### src/rtl/keypad_pkg.sv
// keypad_pkg: shared constants, key-code layout and small helpers for the
// 4x4 keypad scanner.
//   COL_RESET   : column strobe pattern after reset (column 0 driven low)
//   ST_*        : scanner FSM state encodings
//   key_code_t  : {row_idx, col_idx} layout of KeyCode
//   col_index() : active-low one-hot column strobe -> column index
//   row_prio()  : active-low row vector -> index of lowest low row
package keypad_pkg;

   localparam int NUM_ROWS   = 4;
   localparam int NUM_COLS   = 4;
   localparam int KEY_CODE_W = 4;

   localparam logic [NUM_COLS-1:0] COL_RESET = 4'b1110;

   localparam logic [1:0] ST_SCAN     = 2'd0;
   localparam logic [1:0] ST_DEBOUNCE = 2'd1;
   localparam logic [1:0] ST_HOLD     = 2'd2;

   typedef struct packed {
      logic [1:0] row;
      logic [1:0] col;
   } key_code_t;

   function automatic logic [1:0] col_index(input logic [NUM_COLS-1:0] col);
      case (col)
         4'b1101: return 2'd1;
         4'b1011: return 2'd2;
         4'b0111: return 2'd3;
         default: return 2'd0;
      endcase
   endfunction

   // Lowest-index low row wins when several rows are pressed at once.
   function automatic logic [1:0] row_prio(input logic [NUM_ROWS-1:0] row);
      if (!row[0])      return 2'd0;
      else if (!row[1]) return 2'd1;
      else if (!row[2]) return 2'd2;
      else              return 2'd3;
   endfunction

endpackage

### src/rtl/keypad_if.sv
// keypad_if: key-code handshake between the scanner and its consumer.
//   KeyCode  : {row_idx, col_idx} of the debounced key (scanner -> consumer)
//   KeyValid : code available, held until accepted    (scanner -> consumer)
//   KeyReady : consumer accepts when KeyValid & KeyReady (consumer -> scanner)
//   Overrun  : one-cycle pulse, a new key was dropped  (scanner -> consumer)
// master = scanner side, slave = consumer side.
interface keypad_if
   import keypad_pkg::*;
();
   logic [KEY_CODE_W-1:0] KeyCode;
   logic                  KeyValid;
   logic                  KeyReady;
   logic                  Overrun;

   modport master (output KeyCode, output KeyValid, output Overrun, input KeyReady);
   modport slave  (input KeyCode, input KeyValid, input Overrun, output KeyReady);
endinterface

### src/rtl/keypad_debounce.sv
// keypad_debounce: LEN-deep run detector on a per-tick match bit.
//   clk_i, rst_ni : clock, asynchronous active-low reset
//   tick_i        : sample enable; history only moves on a tick
//   restart_i     : this tick's sample starts a fresh run (history dropped)
//   match_i       : sample value for this tick
//   stable_hi_o   : this tick completes LEN consecutive 1 samples
//   stable_lo_o   : this tick completes LEN consecutive 0 samples
// Only LEN-1 samples are stored; the current sample comes straight from
// match_i so the decision lands on the completing tick itself.
module keypad_debounce #(
   parameter int LEN = 4
) (
   input  logic clk_i,
   input  logic rst_ni,
   input  logic tick_i,
   input  logic restart_i,
   input  logic match_i,
   output logic stable_hi_o,
   output logic stable_lo_o
);
   logic [LEN-2:0] hist_q, hist_d;
   logic [LEN-1:0] shift_w;

   assign shift_w = {hist_q, match_i};

   always_comb begin
      hist_d = hist_q;
      if (tick_i) begin
         if (restart_i) begin
            hist_d    = '0;
            hist_d[0] = match_i;
         end else begin
            hist_d = shift_w[LEN-2:0];
         end
      end
   end

   always_ff @(posedge clk_i or negedge rst_ni) begin
      if (!rst_ni) hist_q <= '0;
      else         hist_q <= hist_d;
   end

   assign stable_hi_o = tick_i & ~restart_i & match_i  & (&hist_q);
   assign stable_lo_o = tick_i & ~restart_i & ~match_i & ~(|hist_q);
endmodule

### src/rtl/keypad_scanner.sv
// keypad_scanner: 4x4 matrix keypad driver. Strobes columns active-low one
// at a time, samples the synchronised rows once per column dwell, debounces
// press and release, and offers the key code on a valid/ready handshake.
//   Clock   : system clock
//   Reset_n : asynchronous active-low reset
//   Row     : keypad rows, active-low, asynchronous to Clock
//   Col     : column strobes, active-low one-hot
//   kp      : keypad_if.master (KeyCode, KeyValid, Overrun out; KeyReady in)
// Optional build macro KEYPAD_REPEAT_EN: auto-repeat of a held key after
// REPEAT_DELAY hold ticks, then every REPEAT_RATE ticks.
module keypad_scanner
   import keypad_pkg::*;
#(
   parameter int SAMPLE_DIV   = 16,
   parameter int DEBOUNCE_LEN = 4,
   parameter int REPEAT_DELAY = 32,
   parameter int REPEAT_RATE  = 8
) (
   input  logic                Clock,
   input  logic                Reset_n,
   input  logic [NUM_ROWS-1:0] Row,
   output logic [NUM_COLS-1:0] Col,
   keypad_if.master            kp
);
   localparam int DIV_W = (SAMPLE_DIV > 1) ? $clog2(SAMPLE_DIV) : 1;

   logic [NUM_ROWS-1:0]   row_s1_q, row_s2_q;
   logic [DIV_W-1:0]      div_q, div_d;
   logic [NUM_COLS-1:0]   col_q, col_d;
   logic [1:0]            state_q, state_d;
   logic [1:0]            row_idx_q, row_idx_d;
   logic [KEY_CODE_W-1:0] code_q, code_d;
   logic                  kv_q, kv_d;
   logic                  ovr_q, ovr_d;

   logic       tick, hit, latched_low;
   logic [1:0] hit_row;
   logic       db_restart, db_match, stable_hi, stable_lo;
   logic       emit, rpt_emit, emit_any;
   key_code_t  new_code;

   // Rows idle high; synchroniser resets to the released pattern.
   always_ff @(posedge Clock or negedge Reset_n) begin
      if (!Reset_n) begin
         row_s1_q <= '1;
         row_s2_q <= '1;
      end else begin
         row_s1_q <= Row;
         row_s2_q <= row_s1_q;
      end
   end

   assign tick        = (div_q == DIV_W'(SAMPLE_DIV - 1));
   assign div_d       = tick ? '0 : div_q + DIV_W'(1);
   assign hit         = ~(&row_s2_q);
   assign hit_row     = row_prio(row_s2_q);
   assign latched_low = ~row_s2_q[row_idx_q];

   keypad_debounce #(.LEN(DEBOUNCE_LEN)) u_db (
      .clk_i       (Clock),
      .rst_ni      (Reset_n),
      .tick_i      (tick),
      .restart_i   (db_restart),
      .match_i     (db_match),
      .stable_hi_o (stable_hi),
      .stable_lo_o (stable_lo)
   );

   // Press detection counts matching samples (stable_hi); release detection
   // in HOLD counts samples where the key is not low (stable_lo), so a single
   // debounce instance serves both.
   always_comb begin
      state_d    = state_q;
      col_d      = col_q;
      row_idx_d  = row_idx_q;
      db_restart = 1'b0;
      db_match   = 1'b0;
      emit       = 1'b0;
      case (state_q)
         ST_SCAN: begin
            db_restart = 1'b1;
            db_match   = hit;
            if (tick) begin
               if (hit) begin
                  row_idx_d = hit_row;
                  state_d   = ST_DEBOUNCE;
               end else begin
                  col_d = {col_q[NUM_COLS-2:0], col_q[NUM_COLS-1]};
               end
            end
         end
         ST_DEBOUNCE: begin
            // A lower row appearing changes the priority winner: treat as lost.
            db_match = hit && (hit_row == row_idx_q);
            if (tick) begin
               if (!db_match) begin
                  state_d = ST_SCAN;
                  col_d   = {col_q[NUM_COLS-2:0], col_q[NUM_COLS-1]};
               end else if (stable_hi) begin
                  emit    = 1'b1;
                  state_d = ST_HOLD;
               end
            end
         end
         ST_HOLD: begin
            db_match = latched_low;
            if (stable_lo) begin
               state_d = ST_SCAN;
               col_d   = {col_q[NUM_COLS-2:0], col_q[NUM_COLS-1]};
            end
         end
         default: begin
            state_d = ST_SCAN;
            col_d   = COL_RESET;
         end
      endcase
   end

`ifdef KEYPAD_REPEAT_EN
   localparam int RPT_W = $clog2(REPEAT_DELAY + 1);
   logic [RPT_W-1:0] rpt_q, rpt_d;

   // Counts hold ticks with the key low; after each repeat it restarts at
   // DELAY-RATE so later repeats come every RATE ticks. Never exceeds DELAY.
   always_comb begin
      rpt_d    = rpt_q;
      rpt_emit = 1'b0;
      if (state_q != ST_HOLD) begin
         rpt_d = '0;
      end else if (tick) begin
         if (!latched_low) begin
            rpt_d = '0;
         end else if (rpt_q == RPT_W'(REPEAT_DELAY - 1)) begin
            rpt_d    = RPT_W'(REPEAT_DELAY - REPEAT_RATE);
            rpt_emit = 1'b1;
         end else begin
            rpt_d = rpt_q + RPT_W'(1);
         end
      end
   end

   always_ff @(posedge Clock or negedge Reset_n) begin
      if (!Reset_n) rpt_q <= '0;
      else          rpt_q <= rpt_d;
   end
`else
   assign rpt_emit = 1'b0;
`endif

   assign emit_any     = emit | rpt_emit;
   assign new_code.row = row_idx_q;
   assign new_code.col = col_index(col_q);

   always_comb begin
      kv_d   = kv_q;
      code_d = code_q;
      ovr_d  = 1'b0;
      if (emit_any) begin
         if (!kv_q || kp.KeyReady) begin
            kv_d   = 1'b1;
            code_d = new_code;
         end else begin
            ovr_d = 1'b1;  // pending code wins, the new key is dropped
         end
      end else if (kv_q && kp.KeyReady) begin
         kv_d = 1'b0;
      end
   end

   always_ff @(posedge Clock or negedge Reset_n) begin
      if (!Reset_n) begin
         div_q     <= '0;
         col_q     <= COL_RESET;
         state_q   <= ST_SCAN;
         row_idx_q <= '0;
         code_q    <= '0;
         kv_q      <= 1'b0;
         ovr_q     <= 1'b0;
      end else begin
         div_q     <= div_d;
         col_q     <= col_d;
         state_q   <= state_d;
         row_idx_q <= row_idx_d;
         code_q    <= code_d;
         kv_q      <= kv_d;
         ovr_q     <= ovr_d;
      end
   end

   assign Col         = col_q;
   assign kp.KeyCode  = code_q;
   assign kp.KeyValid = kv_q;
   assign kp.Overrun  = ovr_q;
endmodule

### src/flat_wrapper.sv
// flat-port wrapper written by rule: the top's interface ports become plain ports
module keypad_scanner_flat import keypad_pkg::*;
#(
   parameter int SAMPLE_DIV   = 16,
   parameter int DEBOUNCE_LEN = 4,
   parameter int REPEAT_DELAY = 32,
   parameter int REPEAT_RATE  = 8
)
  (Clock, Reset_n, Row, Col, kp_KeyCode, kp_KeyValid, kp_Overrun, kp_KeyReady);
  keypad_if kp_i ();
  input  logic Clock;
  input  logic Reset_n;
  input  logic [NUM_ROWS-1:0] Row;
  output logic [NUM_COLS-1:0] Col;
  output wire logic [$bits(kp_i.KeyCode)-1:0] kp_KeyCode;
  output wire logic [$bits(kp_i.KeyValid)-1:0] kp_KeyValid;
  output wire logic [$bits(kp_i.Overrun)-1:0] kp_Overrun;
  input wire logic [$bits(kp_i.KeyReady)-1:0] kp_KeyReady;
  assign kp_KeyCode = kp_i.KeyCode;
  assign kp_KeyValid = kp_i.KeyValid;
  assign kp_Overrun = kp_i.Overrun;
  assign kp_i.KeyReady = kp_KeyReady;
  keypad_scanner #(.SAMPLE_DIV(SAMPLE_DIV), .DEBOUNCE_LEN(DEBOUNCE_LEN), .REPEAT_DELAY(REPEAT_DELAY), .REPEAT_RATE(REPEAT_RATE)) u_core (.Clock(Clock), .Reset_n(Reset_n), .Row(Row), .Col(Col), .kp(kp_i));
endmodule
### config.mk
export PLATFORM = asap7
export DESIGN_NAME = keypad_scanner_flat
export DESIGN_NICKNAME = d
export VERILOG_FILES = /design/src/rtl/keypad_pkg.sv /design/src/rtl/keypad_if.sv /design/src/rtl/keypad_debounce.sv /design/src/rtl/keypad_scanner.sv /design/src/flat_wrapper.sv
export SDC_FILE = /design/constraint.sdc
export NUM_CORES = 1
export LEC_CHECK = 0
export ABC_AREA = 1
export ABC_CLOCK_PERIOD_IN_PS = 251
export BUFFER_PORTS_ARGS = -buffer_cell BUFx2_ASAP7_75t_R
export CAP_MARGIN = 5
export CELL_PAD_IN_SITES_DETAIL_PLACEMENT = 1
export CELL_PAD_IN_SITES_GLOBAL_PLACEMENT = 1
export CORE_ASPECT_RATIO = 1.4
export CORE_UTILIZATION = 40
export CORNER = BC
export CTS_BUF_LIST = BUFx4_ASAP7_75t_R BUFx8_ASAP7_75t_R
export CTS_CLUSTER_DIAMETER = 8
export CTS_CLUSTER_SIZE = 10
export DETAILED_ROUTE_END_ITERATION = 16
export GPL_TIMING_DRIVEN = 1
export PLACE_DENSITY = 0.71
export SLEW_MARGIN = 10
export SYNTH_ARGS = -nofsm -noshare
export SYNTH_HDL_FRONTEND = slang
export SYNTH_SLANG_ARGS = --single-unit
### constraint.sdc
# times in ps, capacitances in fF
create_clock -name Clock -period 251 [get_ports Clock]
set_clock_uncertainty 15 [all_clocks]
set_input_delay 25.1 -clock Clock [delete_from_list [all_inputs] [get_ports Clock]]
set_output_delay 25.1 -clock Clock [all_outputs]
set_load 1 [all_outputs]
---- After elaboration in Yosys (flattened, before gate mapping) ----
Index checks and enable logic that the tools add are counted.
word-level totals
  logic and storage cells ................. 83
  input bits .............................. 7
  output and inout port bits .............. 10
  register bits after elaboration ......... 29
cells by class
  magnitude comparators ................... 1
  equal/unequal tests ..................... 15
  add/subtract/negate cells ............... 1
  mux-type cells .......................... 32
  reductions and logical operators ........ 14
  bitwise logic cells ..................... 10
operators with widths
  kind                   count
  $mux W4                6
  $mux W2                8
  $eq A4 B4 Y1 const B   3
  $mux W1                12
  $pmux W2 S3            2
  $pmux W4 S3            1
  $reduce_and A5 Y1      2
  $ne A2 B1 Y1 const B   4
  $ne A2 B2 Y1 const B   3
  $reduce_and A3 Y1      2
  $and A1 B1 Y1          5
  $not A1 Y1             5
  $add A4 B1 Y4 const B  1
  $eq A4 B3 Y1 const B   1
  $reduce_and A2 Y1      2
  $reduce_and A4 Y1      1
  $lt A2 B3 Y1 const B   1
  $mux W3                1
  $ne A3 B2 Y1 const B   1
  $pmux W1 S3            1
  $reduce_or A3 Y1       1
  $bmux W1 S2            1
  $eq A2 B1 Y1 const B   1
  $eq A2 B2 Y1           1
  other kinds (6)        7

---- Longest topological paths before layout ----
Gate-level depths: netlist of run 1.
  depth after elaboration ................. 14
  gate-level depth with buffers ........... 9
  mapped depth without buffers ............ 9

---- By module ----
A second synthesis of run 1 with hierarchy kept.
unflattened totals
  cell total of the unflattened synthesis .. 162
  area total of the unflattened synthesis .. 23.970 sq um
by module, submodules not included
  module           seq. area each (sq um)  cells an instance  times used  area each (sq um)
  keypad_scanner   9.856                   139                1           20.835
  keypad_debounce  1.137                   23                 1           3.135

---- Least setup slack after synthesis of run 1 ----
OpenSTA, ideal clock, no wires.
  kind .................................... reg-to-reg
  from .................................... register u_core.state_q[1]
  to ...................................... register u_core.col_q[0] (netlist: u_core.Col[0])
  path buffers ............................ 0
  arrival time ............................ 182.5 ps
  setup time .............................. 15.0 ps
  data required time ...................... 221.0 ps
  path slack .............................. 38.5 ps
  stages on the path, launching flop included .. 10
  period minus slack after synthesis ...... 212.5 ps
  cell sequence ........................... DFFASRHQNx1 -> INVx3 -> NAND2x1 -> AOI21x1 -> NAND2x1 -> INVx1 -> NOR3x2 -> OAI21x1 -> OAI21x1 -> NAND2x2
on the way
  longest elaborated chain between the ends .. 8
  elaborated cells on any way between the ends .. 17
  classes of those cells .................. eq/ne: 7; mux: 3; bitwise: 5; reduce/logical: 2
ends and longest elaborated chain
  item                         RTL line               source
  start, declared              keypad_scanner.sv:30   logic [1:0] state_q, state_d;
  start signal, assigned       keypad_scanner.sv:182  state_q <= state_d;
  $logic_not A2 Y1             keypad_scanner.sv:79   case (state_q)
  $mux W1                      keypad_scanner.sv:79
  $not A1 Y1                   keypad_debounce.sv:44  assign stable_lo_o = tick_i & ~restart_i & ~match_i & ~(|hist_q);
  $and A1 B1 Y1 (3 in a row)   keypad_debounce.sv:44
  $ne A2 B1 Y1 (no line)       --
  $reduce_and A5 Y1 (no line)  --
  end signal, assigned         keypad_scanner.sv:181  col_q <= col_d;
  end, declared                keypad_scanner.sv:29   logic [NUM_COLS-1:0] col_q, col_d;
Parallel ways exist; a longest one is shown, timed or not.
A chain may end at the register's enable or synchronous reset.

---- Worst setup path in the final report of run 1 ----
  from .................................... register u_core.div_q[0]
  to ...................................... register u_core.col_q[0] (netlist: u_core.Col[0])
on the way
  longest elaborated chain between the ends .. 6
  elaborated cells on any way between the ends .. 8
  classes of those cells .................. eq/ne: 4; bitwise: 3; reduce/logical: 1
ends and longest elaborated chain
  item                             RTL line               source
  start, declared                  keypad_scanner.sv:28   logic [DIV_W-1:0] div_q, div_d;
  start signal, assigned           keypad_scanner.sv:180  div_q <= div_d;
  $eq A4 B4 Y1 (*)                 keypad_scanner.sv:53   assign tick = (div_q == DIV_W'(SAMPLE_DIV - 1));
  $and A1 B1 Y1 (3 in a row)       keypad_debounce.sv:44
  $ne A2 B1 Y1 (no line)           --
  $reduce_and A5 Y1 (no line) (*)  --
Every way passes the cells marked *; elsewhere a longest branch is shown, timed or not.

==> metrics, run 1 <==
Clock Latency Late Sink=41 ps; WHS=-0.712 ps; largest cells by area after synthesis=DFFASRHQNx1 46%, NOR2x1 6.2%, INVx1 4.7%; P&R area growth vs syn=25.4%; synth cell count leaders=29 x DFFASRHQNx1, 26 x INVx1, 17 x NOR2x1; Final Worst Setup Slack=20.2 ps; crit-path max FO=10; post-synth top area share=approximately 46%; setup TNS=0 ps; Initial Util=41.6%; area occupied by multi-input gates=between 10 and 15 um2; PortBufs=16; maximum achievable frequency=4.33 GHz; fin crit share=92.0%; unrepaired setup endpoints after global routing=false; routed len/inst=1.47 um; htree depth=2; area fraction in compound gates after synthesis=around 17%; worst slack, placed=22.3 ps; startpoint class of the critical path=flop; Worst Path Required=between 200 and 300 ps; total I/O pin count=17; layout cell share with drive strength beyond 1=36.8%; WP data arrival=242 ps; grt M2 use=9.89%; # DRC=0; Clock Sinks=29; Mapped Area=24.0 um2; top-count cell post-synth=DFFASRHQNx1; Seq cells post-synth=29; failing checks=negative hold slack; GRT Total Usage=just over 6%; Syn. warnings=1; Slew @ Worst Pin=91.5 ps; WL M3=268 um; wl on M2=131 um; width of the die=around 8.6 um; Final nets=234; clk slew on worst S/H paths=15 ps; setup violators final=0; M4 usage=between 1.5 and 2%; vias in the first global route=1559; # rows=33; Leak=13.7 nW; DR WL M4=18 um; Period minus WS final=approximately 230 ps; top_reg_cell synth=DFFASRHQNx1; Setup Buffers After CTS=0; WS Path Type=reg2reg; largest family of logic cells by synthesized area=simple AND/OR/NAND/NOR gates; vias=1471; # Max-Cap Violations=0; Max VDD drop=5.23 mV; root buf cell=BUFx4; total iterations of the first detailed-routing run=2; 1st-iter DRT viols=19; HPWL after DPL=340 um; CTS tree=built; global-route congestion overflow total=0; Post-Layout Cell Count=294; post-synthesis cell type with the largest combined area=DFFASRHQNx1; placed insts=271; Max Slew Vio Count=0; GPL Wtd Cong=0.506; Die ar.=95.6 um2; PD cells=22100 nW/um2; Inserted Diodes=0; register area=11.0 um2; Slew HR=71.4%; Synth Area per Inst=0.148 um2; Fillers=421; XOR/XNOR Fraction of Synth Area=4.06%; asr flop ratio synth=100%; Unique masters post-synth=29; TritonCTS buffer count=5; run status=finished with violations; ANT nets after route=0; M3 Resource Use GR=between 15 and 20%; total wire length=roughly 430 um; Mapped Cells=162; Max Root-Sink Buffers=2; simple-gate area share of the yosys netlist=24.8%; GR peak layer=M3; core footprint=57.7 um2; Adder-Cell Fraction of Synth Area=0%; Vert. Die Dim=11.2 um; FF-to-FF setup slack=20 ps; Seq/Total Area, Yosys=45.7%; crit end category=flop; global-route wire length before repair=726 um; Fin. Hold Viols=1; Min-Delay Path Class=in2reg; vias per inst=about 5; largest net degree at the start of global routing=25
through the flow:
step	area, um2	utilization (%)	hold slack [ps]	power [mW]
after floorplan	25.3	-	-15.7	0.488
after global placement	28.2	48.9	11.2	0.526
after detailed placement	28.2	48.9	11.2	0.532
after CTS	30.2	52.2	0.177	0.672
after global routing	30.2	52.2	0.156	0.691
final	30.2	52.2	-0.712	0.667
flip-flops by register name (all words and copies together) (netlist names):
name                cells
u_core.kp.KeyValid      1
u_core.kp.Overrun       1
u_core.row_s2_q         4
u_core.u_db.hist_q      3
u_core.row_idx_q        2
u_core.Col              4
u_core.div_q            4
u_core.kp.KeyCode       4
u_core.row_s1_q         4
u_core.state_q          2
power by group:
group	switching (mW)	leakage (nW)	internal, mW	total [mW]
clock network	0.0653	0.647	0.0698	0.135
registers	0.0352	3.28	0.171	0.206
logic	0.211	9.78	0.114	0.326
total	0.312	13.7	0.355	0.667
routing by layer:
metal  part of all wire, %  vias to the layer above
M7                       0                        -
M6                       0                        0
M5                     3.5                        0
M4                     4.2                       13
M3                      62                       41
M2                      30                      822
M1                       -                      595
worst max-delay path, cell delays in order (launching register included):
cell and delay [ps]:
DFFASRHQNx1 52, OR4x1 43, NOR2x2 23, NAND2x1 20
NOR3x2 15, OAI21x1 22, OAI21x1 14, NAND2x2 11
path summary, 6_finish.rpt:
path | start | endpoint | cells past startpoint
worst max-delay path | u_core.div_q[0]$_DFF_PN0_ | u_core.Col[0]$_DFFE_PN0P_ | 7
worst min-delay path | kp_KeyReady | u_core.kp.KeyValid$_DFFE_PN0P_ | 4
worst max register to register | u_core.div_q[0]$_DFF_PN0_ | u_core.Col[0]$_DFFE_PN0P_ | 7
worst min register to register | u_core.row_s1_q[3]$_DFF_PN1_ | u_core.row_s2_q[3]$_DFF_PN1_ | 1
max in group asynchronous | Reset_n | u_core.row_idx_q[0]$_DFFE_PN0P_ | 4
min in group asynchronous | Reset_n | u_core.Col[0]$_DFFE_PN0P_ | 3
layout make-up:
class	count	area share (%)
clock inverters	2	0.532
inverters	38	6.33
repair buffers	31	7.50
tie cells	29	4.21
clock buffers	6	2.27
well taps	66	6.38
multi-input cells	93	36.3
flip-flops and latches	29	36.5
layout by cell type (no fill, tap or decap), types with 2 or more instances in the layout:
cell type / instances
NAND2x1: 9
AO21x1: 7
OAI21x1: 9
NAND2x2: 6
AND2x2: 3
TIEHIx1: 29
NOR2x2: 4
NOR2x1: 17
AO22x1: 2
INVx2: 7
INVx3: 6
XOR2x2: 5
INVx1: 26
BUFx4: 5
DFFASRHQNx1: 29
OA211x2: 2
NAND3x1: 5
BUFx2: 31
OA21x2: 5
AO21x2: 4
AOI21x1: 6
logic make-up after synthesis:
logic type	Yosys count
AO/OA/AOI/OAI	36
XOR/XNOR	6
buffers and inverters	39
flip-flops	29
other	1
AND/OR/NAND/NOR	51
what timing repair did:
| item | CTS | global route |
|---|---|---|
| hold buffers | 15 | 0 |
| endpoints found under the hold margin | 22 | 0 |
| endpoints found under the setup margin | 0 | 0 |
| gates resized for setup | 0 | 0 |
Power figures use the tool's default switching activity.
==> inputs of run 2 (changes only) <==
- CORE_UTILIZATION: 40 -> 50
- PLACE_DENSITY: 0.71 -> 0.84
==> metrics, run 2 (synthesis gave the netlist of run 1 again) <==
setup TNS=0 ps (unchanged); Initial Util=50.9% (+9.3 points); routed len/inst=1.48 um (+0.79%); layout cell share with drive strength beyond 1=37.1% (+0.28 points); Max Slew Vio Count=0 (unchanged); unrepaired setup endpoints after global routing=false; total wire length=429 um (-0.92%); fin crit share=92.0% (about the same); Slew @ Worst Pin=67.8 ps (-23.7 ps); clk slew on worst S/H paths=15 ps (about the same); GRT Total Usage=7.37% (+1.2 points); crit-path max FO=10 (unchanged); Critical-path top delay cell=OR4x1; Die ar.=80.2 um2 (-16%); Vert. Die Dim=10.2 um (-8.7%); vias in the first global route=1567 (+0.51%); largest delay contributor family on the critical path=simple AND/OR/NAND/NOR gates; htree depth=2 (unchanged); Worst Path Required=273 ps (+10 ps); root buf cell=BUFx4; placed insts=265 (-2.2%); GPL Wtd Cong=0.508 (+0.28%); startpoint class of the critical path=flop; total I/O pin count=17 (unchanged); WP data arrival=253 ps (+10 ps); post-route cell area=30.0 um2 (-0.34%); # Max-Cap Violations=0 (unchanged); FF-to-FF setup slack=20 ps (about the same); P&R area growth vs syn=25.0%; post-CTS sizing=0 (unchanged); Inserted Diodes=0 (unchanged); WHS=0.0432 ps (+0.755 ps); 1st-iter DRT viols=29 (+10); ANT nets after route=0 (unchanged); TritonCTS buffer count=5 (unchanged); commonest non-fill, non-tap cells in the layout=32 x BUFx2, 29 x DFFASRHQNx1, 29 x TIEHIx1; most used cell, CP=NOR2x2; buffer and inverter count on the worst path=1 (+1); # DRC=0 (unchanged); HPWL after DPL=323 um (-5.0%); Fin. Hold Viols=0 (-1); Leak=13.8 nW (+0.32%); Min-Delay Path Class=in2async; Cell Area, Placed=28.0 um2 (-0.62%); Period minus WS final=231 ps (+0.135 ps); Clock Latency Late Sink=40 ps (about the same); core footprint=47.2 um2 (-18%); largest net degree at the start of global routing=19 (-24%); PD cells=22200 nW/um2 (+0.41%); # rows=30 (-9.1%); Critical Path, Cell by Cell=OR4x1, NOR2x2, NAND3x2, INVx3, NAND2x2, NOR2x2, NOR2x1, AO21x2; setup violators final=0 (unchanged); commonest non-fill, non-tap cell in the layout=BUFx2; Max Root-Sink Buffers=2 (unchanged); global-route wire length before repair=721 um (-0.69%); vias=1471 (unchanged); CTS tree=built; maximum achievable frequency=4.33 GHz (about the same); WS Path Type=reg2reg; run status=complete, no violations; Clock Sinks=29 (unchanged); crit-path max cell delay=56 ps (+4 ps); width of the die=7.86 um (-8.1%); total iterations of the first detailed-routing run=3 (+1); Post-Layout Cell Count=289 (-1.7%); crit end category=flop; PortBufs=16 (unchanged); Max VDD drop=8.46 mV (+62%); global-route congestion overflow total=0 (unchanged); Slew HR=78.8% (+7.4 points); vias per inst=5.09 (+1.7%); Final nets=235 (+0.43%); total chip power=0.667 mW (about the same)
-- run 2: what timing repair did --
action / in CTS / in global routing
setup buffers: 0 / 0
hold endpoints to repair: 23 / 0
setup endpoints to repair: 0 / 0
hold buffers: 16 / 0
-- run 2: report_power, final --
| group | internal (mW) | switching, mW |
|---|---|---|
| combinational | 0.115 | 0.210 |
| clock | 0.0699 | 0.0666 |
| sequential | 0.171 | 0.0351 |
-- run 2: cell type report --
cell class	count	area, um2
tie	29	1.27
clock inverter	2	0.160
fill	353	17.2
timing repair buffer	32	2.33
multi-input combinational	93	10.9
clock buffer	6	0.685
sequential	29	11.0
tap	60	1.75
inverter	38	1.91
-- run 2: final timing paths --
| check | from | to | depth (start not counted) |
|---|---|---|---|
| max | u_core.div_q[0]$_DFF_PN0_ | u_core.kp.KeyCode[0]$_DFFE_PN0P_ | 8 |
| min | Reset_n | u_core.Col[1]$_DFFE_PN1P_ | 3 |
| max reg2reg | u_core.div_q[0]$_DFF_PN0_ | u_core.kp.KeyCode[0]$_DFFE_PN0P_ | 8 |
| min reg2reg | u_core.row_s1_q[3]$_DFF_PN1_ | u_core.row_s2_q[3]$_DFF_PN1_ | 1 |
| max in group asynchronous | Reset_n | u_core.u_db.hist_q[2]$_DFFE_PN0P_ | 4 |
| min in group Clock | Row[0] | u_core.row_s1_q[0]$_DFF_PN1_ | 4 |
-- run 2: per-layer routing --
metal  GRT usage, %  routed length (um)
M3             18.4                 269
M2             12.7                 128
M4             1.97                  22
M6                0                   0
M7                0                   0
M5             2.16                   9
-- run 2: through the flow --
| step | worst slack [ps] | utilization [%] |
|---|---|---|
| 2_1_floorplan | 38.5 | - |
| 3_3_place_gp | 23.2 | 59.4 |
| 3_5_place_dp | 22.0 | 59.4 |
| 4_1_cts | 19.6 | 63.6 |
| 5_1_grt | 12.7 | 63.6 |
| 6_report | 20.0 | 63.6 |
-- run 2: worst min-delay path, delay by kind of cell --
family   cells  cell delay [ps]
buf+inv      3               48
==> inputs of run 3 (changes only) <==
- CORE_ASPECT_RATIO: 1.4 -> 0.75
==> metrics, run 3 (synthesis gave the netlist of run 1 again) <==
Worst Hold Launch=Row[3]; Slew HR=70.1% (-8.7 points); GRT Total Usage=6.46% (-0.91 points); vias=1486 (+1.0%); crit end category=flop; Worst Path Required=271 ps (about the same); core footprint=45.0 um2 (-4.7%); Clock Sinks=29 (unchanged); commonest non-fill, non-tap cells in the layout=32 x BUFx2, 29 x DFFASRHQNx1, 29 x TIEHIx1; Max Slew Vio Count=0 (unchanged); Setup Buffers After CTS=0 (unchanged); HPWL after DPL=313 um (-3.3%); layout cell share with drive strength beyond 1=37.1% (unchanged); PD cells=22000 nW/um2 (-1.1%); FF-to-FF setup slack=21 ps (about the same); fin crit share=91.6% (-0.42 points); maximum achievable frequency=4.35 GHz (+0.45%); Die ar.=80.1 um2 (-0.12%); Final Worst Setup Slack=21.1 ps (+1.04 ps); WS Path Type=reg2reg; CTS tree=built; WL M3=202 um (-25%); post-route cell area=29.4 um2 (-2.1%); ANT nets after route=0 (unchanged); Cell Area, Placed=27.5 um2 (-1.9%); DR WL M4=30 um (+36%); clk slew on worst S/H paths=14 ps (about the same); WP data arrival=250 ps (-2 ps); hold path cells=4; vias in the first global route=1533 (-2.2%); PortBufs=16 (unchanged); P&R area growth vs syn=22.3%; Leak=13.6 nW (-0.91%); total I/O pin count=17 (unchanged); Setup crit start=u_core.div_q[0]$_DFF_PN0_; GPL Wtd Cong=0.529 (+4.2%); total iterations of the first detailed-routing run=4 (+1); vias per inst=5.48 (+7.7%); commonest non-fill, non-tap cell in the layout=BUFx2; global-route congestion overflow total=0 (unchanged); Fin. Hold Viols=0 (unchanged); Initial Util=53.4% (+2.5 points); routed len/inst=1.46 um (-1.8%); width of the die=10.0 um (+27%); crit-path max FO=10 (unchanged); Min-Delay Path Class=in2reg; Min-Delay Endpoint=u_core.row_s1_q[3]$_DFF_PN1_; run status=complete, no violations; setup violators final=0 (unchanged); Final nets=235 (unchanged); Clock Latency Late Sink=39 ps (about the same); unrepaired setup endpoints after global routing=false; # Max-Cap Violations=0 (unchanged); total wire length=395 um (-7.9%); Vert. Die Dim=8.01 um (-22%); FF-to-FF End=u_core.kp.KeyCode[0]$_DFFE_PN0P_; # DRC=0 (unchanged); global-route wire length before repair=669 um (-7.2%); setup TNS=0 ps (unchanged); Inserted Diodes=0 (unchanged); Critical R2R Launch=u_core.div_q[0]$_DFF_PN0_; root buf cell=BUFx4; worst slack, placed=23.1 ps (+1.16 ps); Max VDD drop=5.82 mV (-31%); TritonCTS buffer count=5 (unchanged); Slew @ Worst Pin=95.8 ps (+28.0 ps); largest net degree at the start of global routing=28 (+9); wl on M2=155 um (+21%); startpoint class of the critical path=flop; Max Root-Sink Buffers=2 (unchanged); # rows=21 (-30%); 1st-iter DRT viols=29 (unchanged); htree depth=2 (unchanged); Period minus WS final=230 ps (-1.04 ps); Reg2Reg Depth=8 (unchanged)
[run 3: repair_timing]
item,4_1_cts,5_1_grt
hold buffers,16,0
gates resized for setup,0,0
endpoints found under the hold margin,24,0
[run 3: report_power, final]
group	switching [mW]	internal, mW
Combinational	0.208	0.115
Clock	0.0579	0.0594
Sequential	0.0357	0.171
[run 3: worst max-delay path by stage]
stage	slack [ps]	cells past startpoint	endpoint
finish	21	8	u_core.kp.KeyCode[0]$_DFFE_PN0P_
global route	13	9	u_core.Col[1]$_DFFE_PN1P_
floorplan	39	9	u_core.Col[0]$_DFFE_PN0P_
CTS	21	8	u_core.kp.KeyCode[0]$_DFFE_PN0P_
global placement	27	9	u_core.Col[1]$_DFFE_PN1P_
detailed placement	23	9	u_core.Col[0]$_DFFE_PN0P_
[run 3: worst max-delay path: stages (launching register included)]
cell and delay, ps:
DFFASRHQNx1 53, OR4x1 55, NOR2x2 23, NAND3x2 11, INVx3 8, NAND2x2 10, NOR2x2 18, NOR2x1 11
AO21x2 19
[run 3: final cells by class]
| type | instances | area [um2] |
|---|---|---|
| multi-input combinational | 93 | 10.9 |
| tap | 42 | 1.22 |
| timing repair buffer | 32 | 2.33 |
| tie | 29 | 1.27 |
| inverter | 38 | 1.91 |
| clock buffer | 6 | 0.612 |
| clock inverter | 2 | 0.117 |
| sequential | 29 | 11.0 |
| fill | 354 | 15.6 |
[run 3: metal layers]
layer  track usage (%)  vias to the layer above  share of wire [%]
M7                   0                        -                  0
M5                1.31                        0                1.5
M6                   0                        0                  0
M1                   -                      597                  -
M3                13.2                       52                 51
M2                14.4                      826                 39
M4                2.59                       11                7.6
[run 3: per-stage QoR]
step	utilization (%)	hold slack (ps)	power [mW]	cells
finish	65.3	3.84	0.646	271
CTS	65.3	3.14	0.651	271
global route	65.3	2.72	0.670	271
detailed placement	61.1	11.3	0.528	247
floorplan	-	-15.7	0.488	190
global placement	61.1	11.3	0.521	247
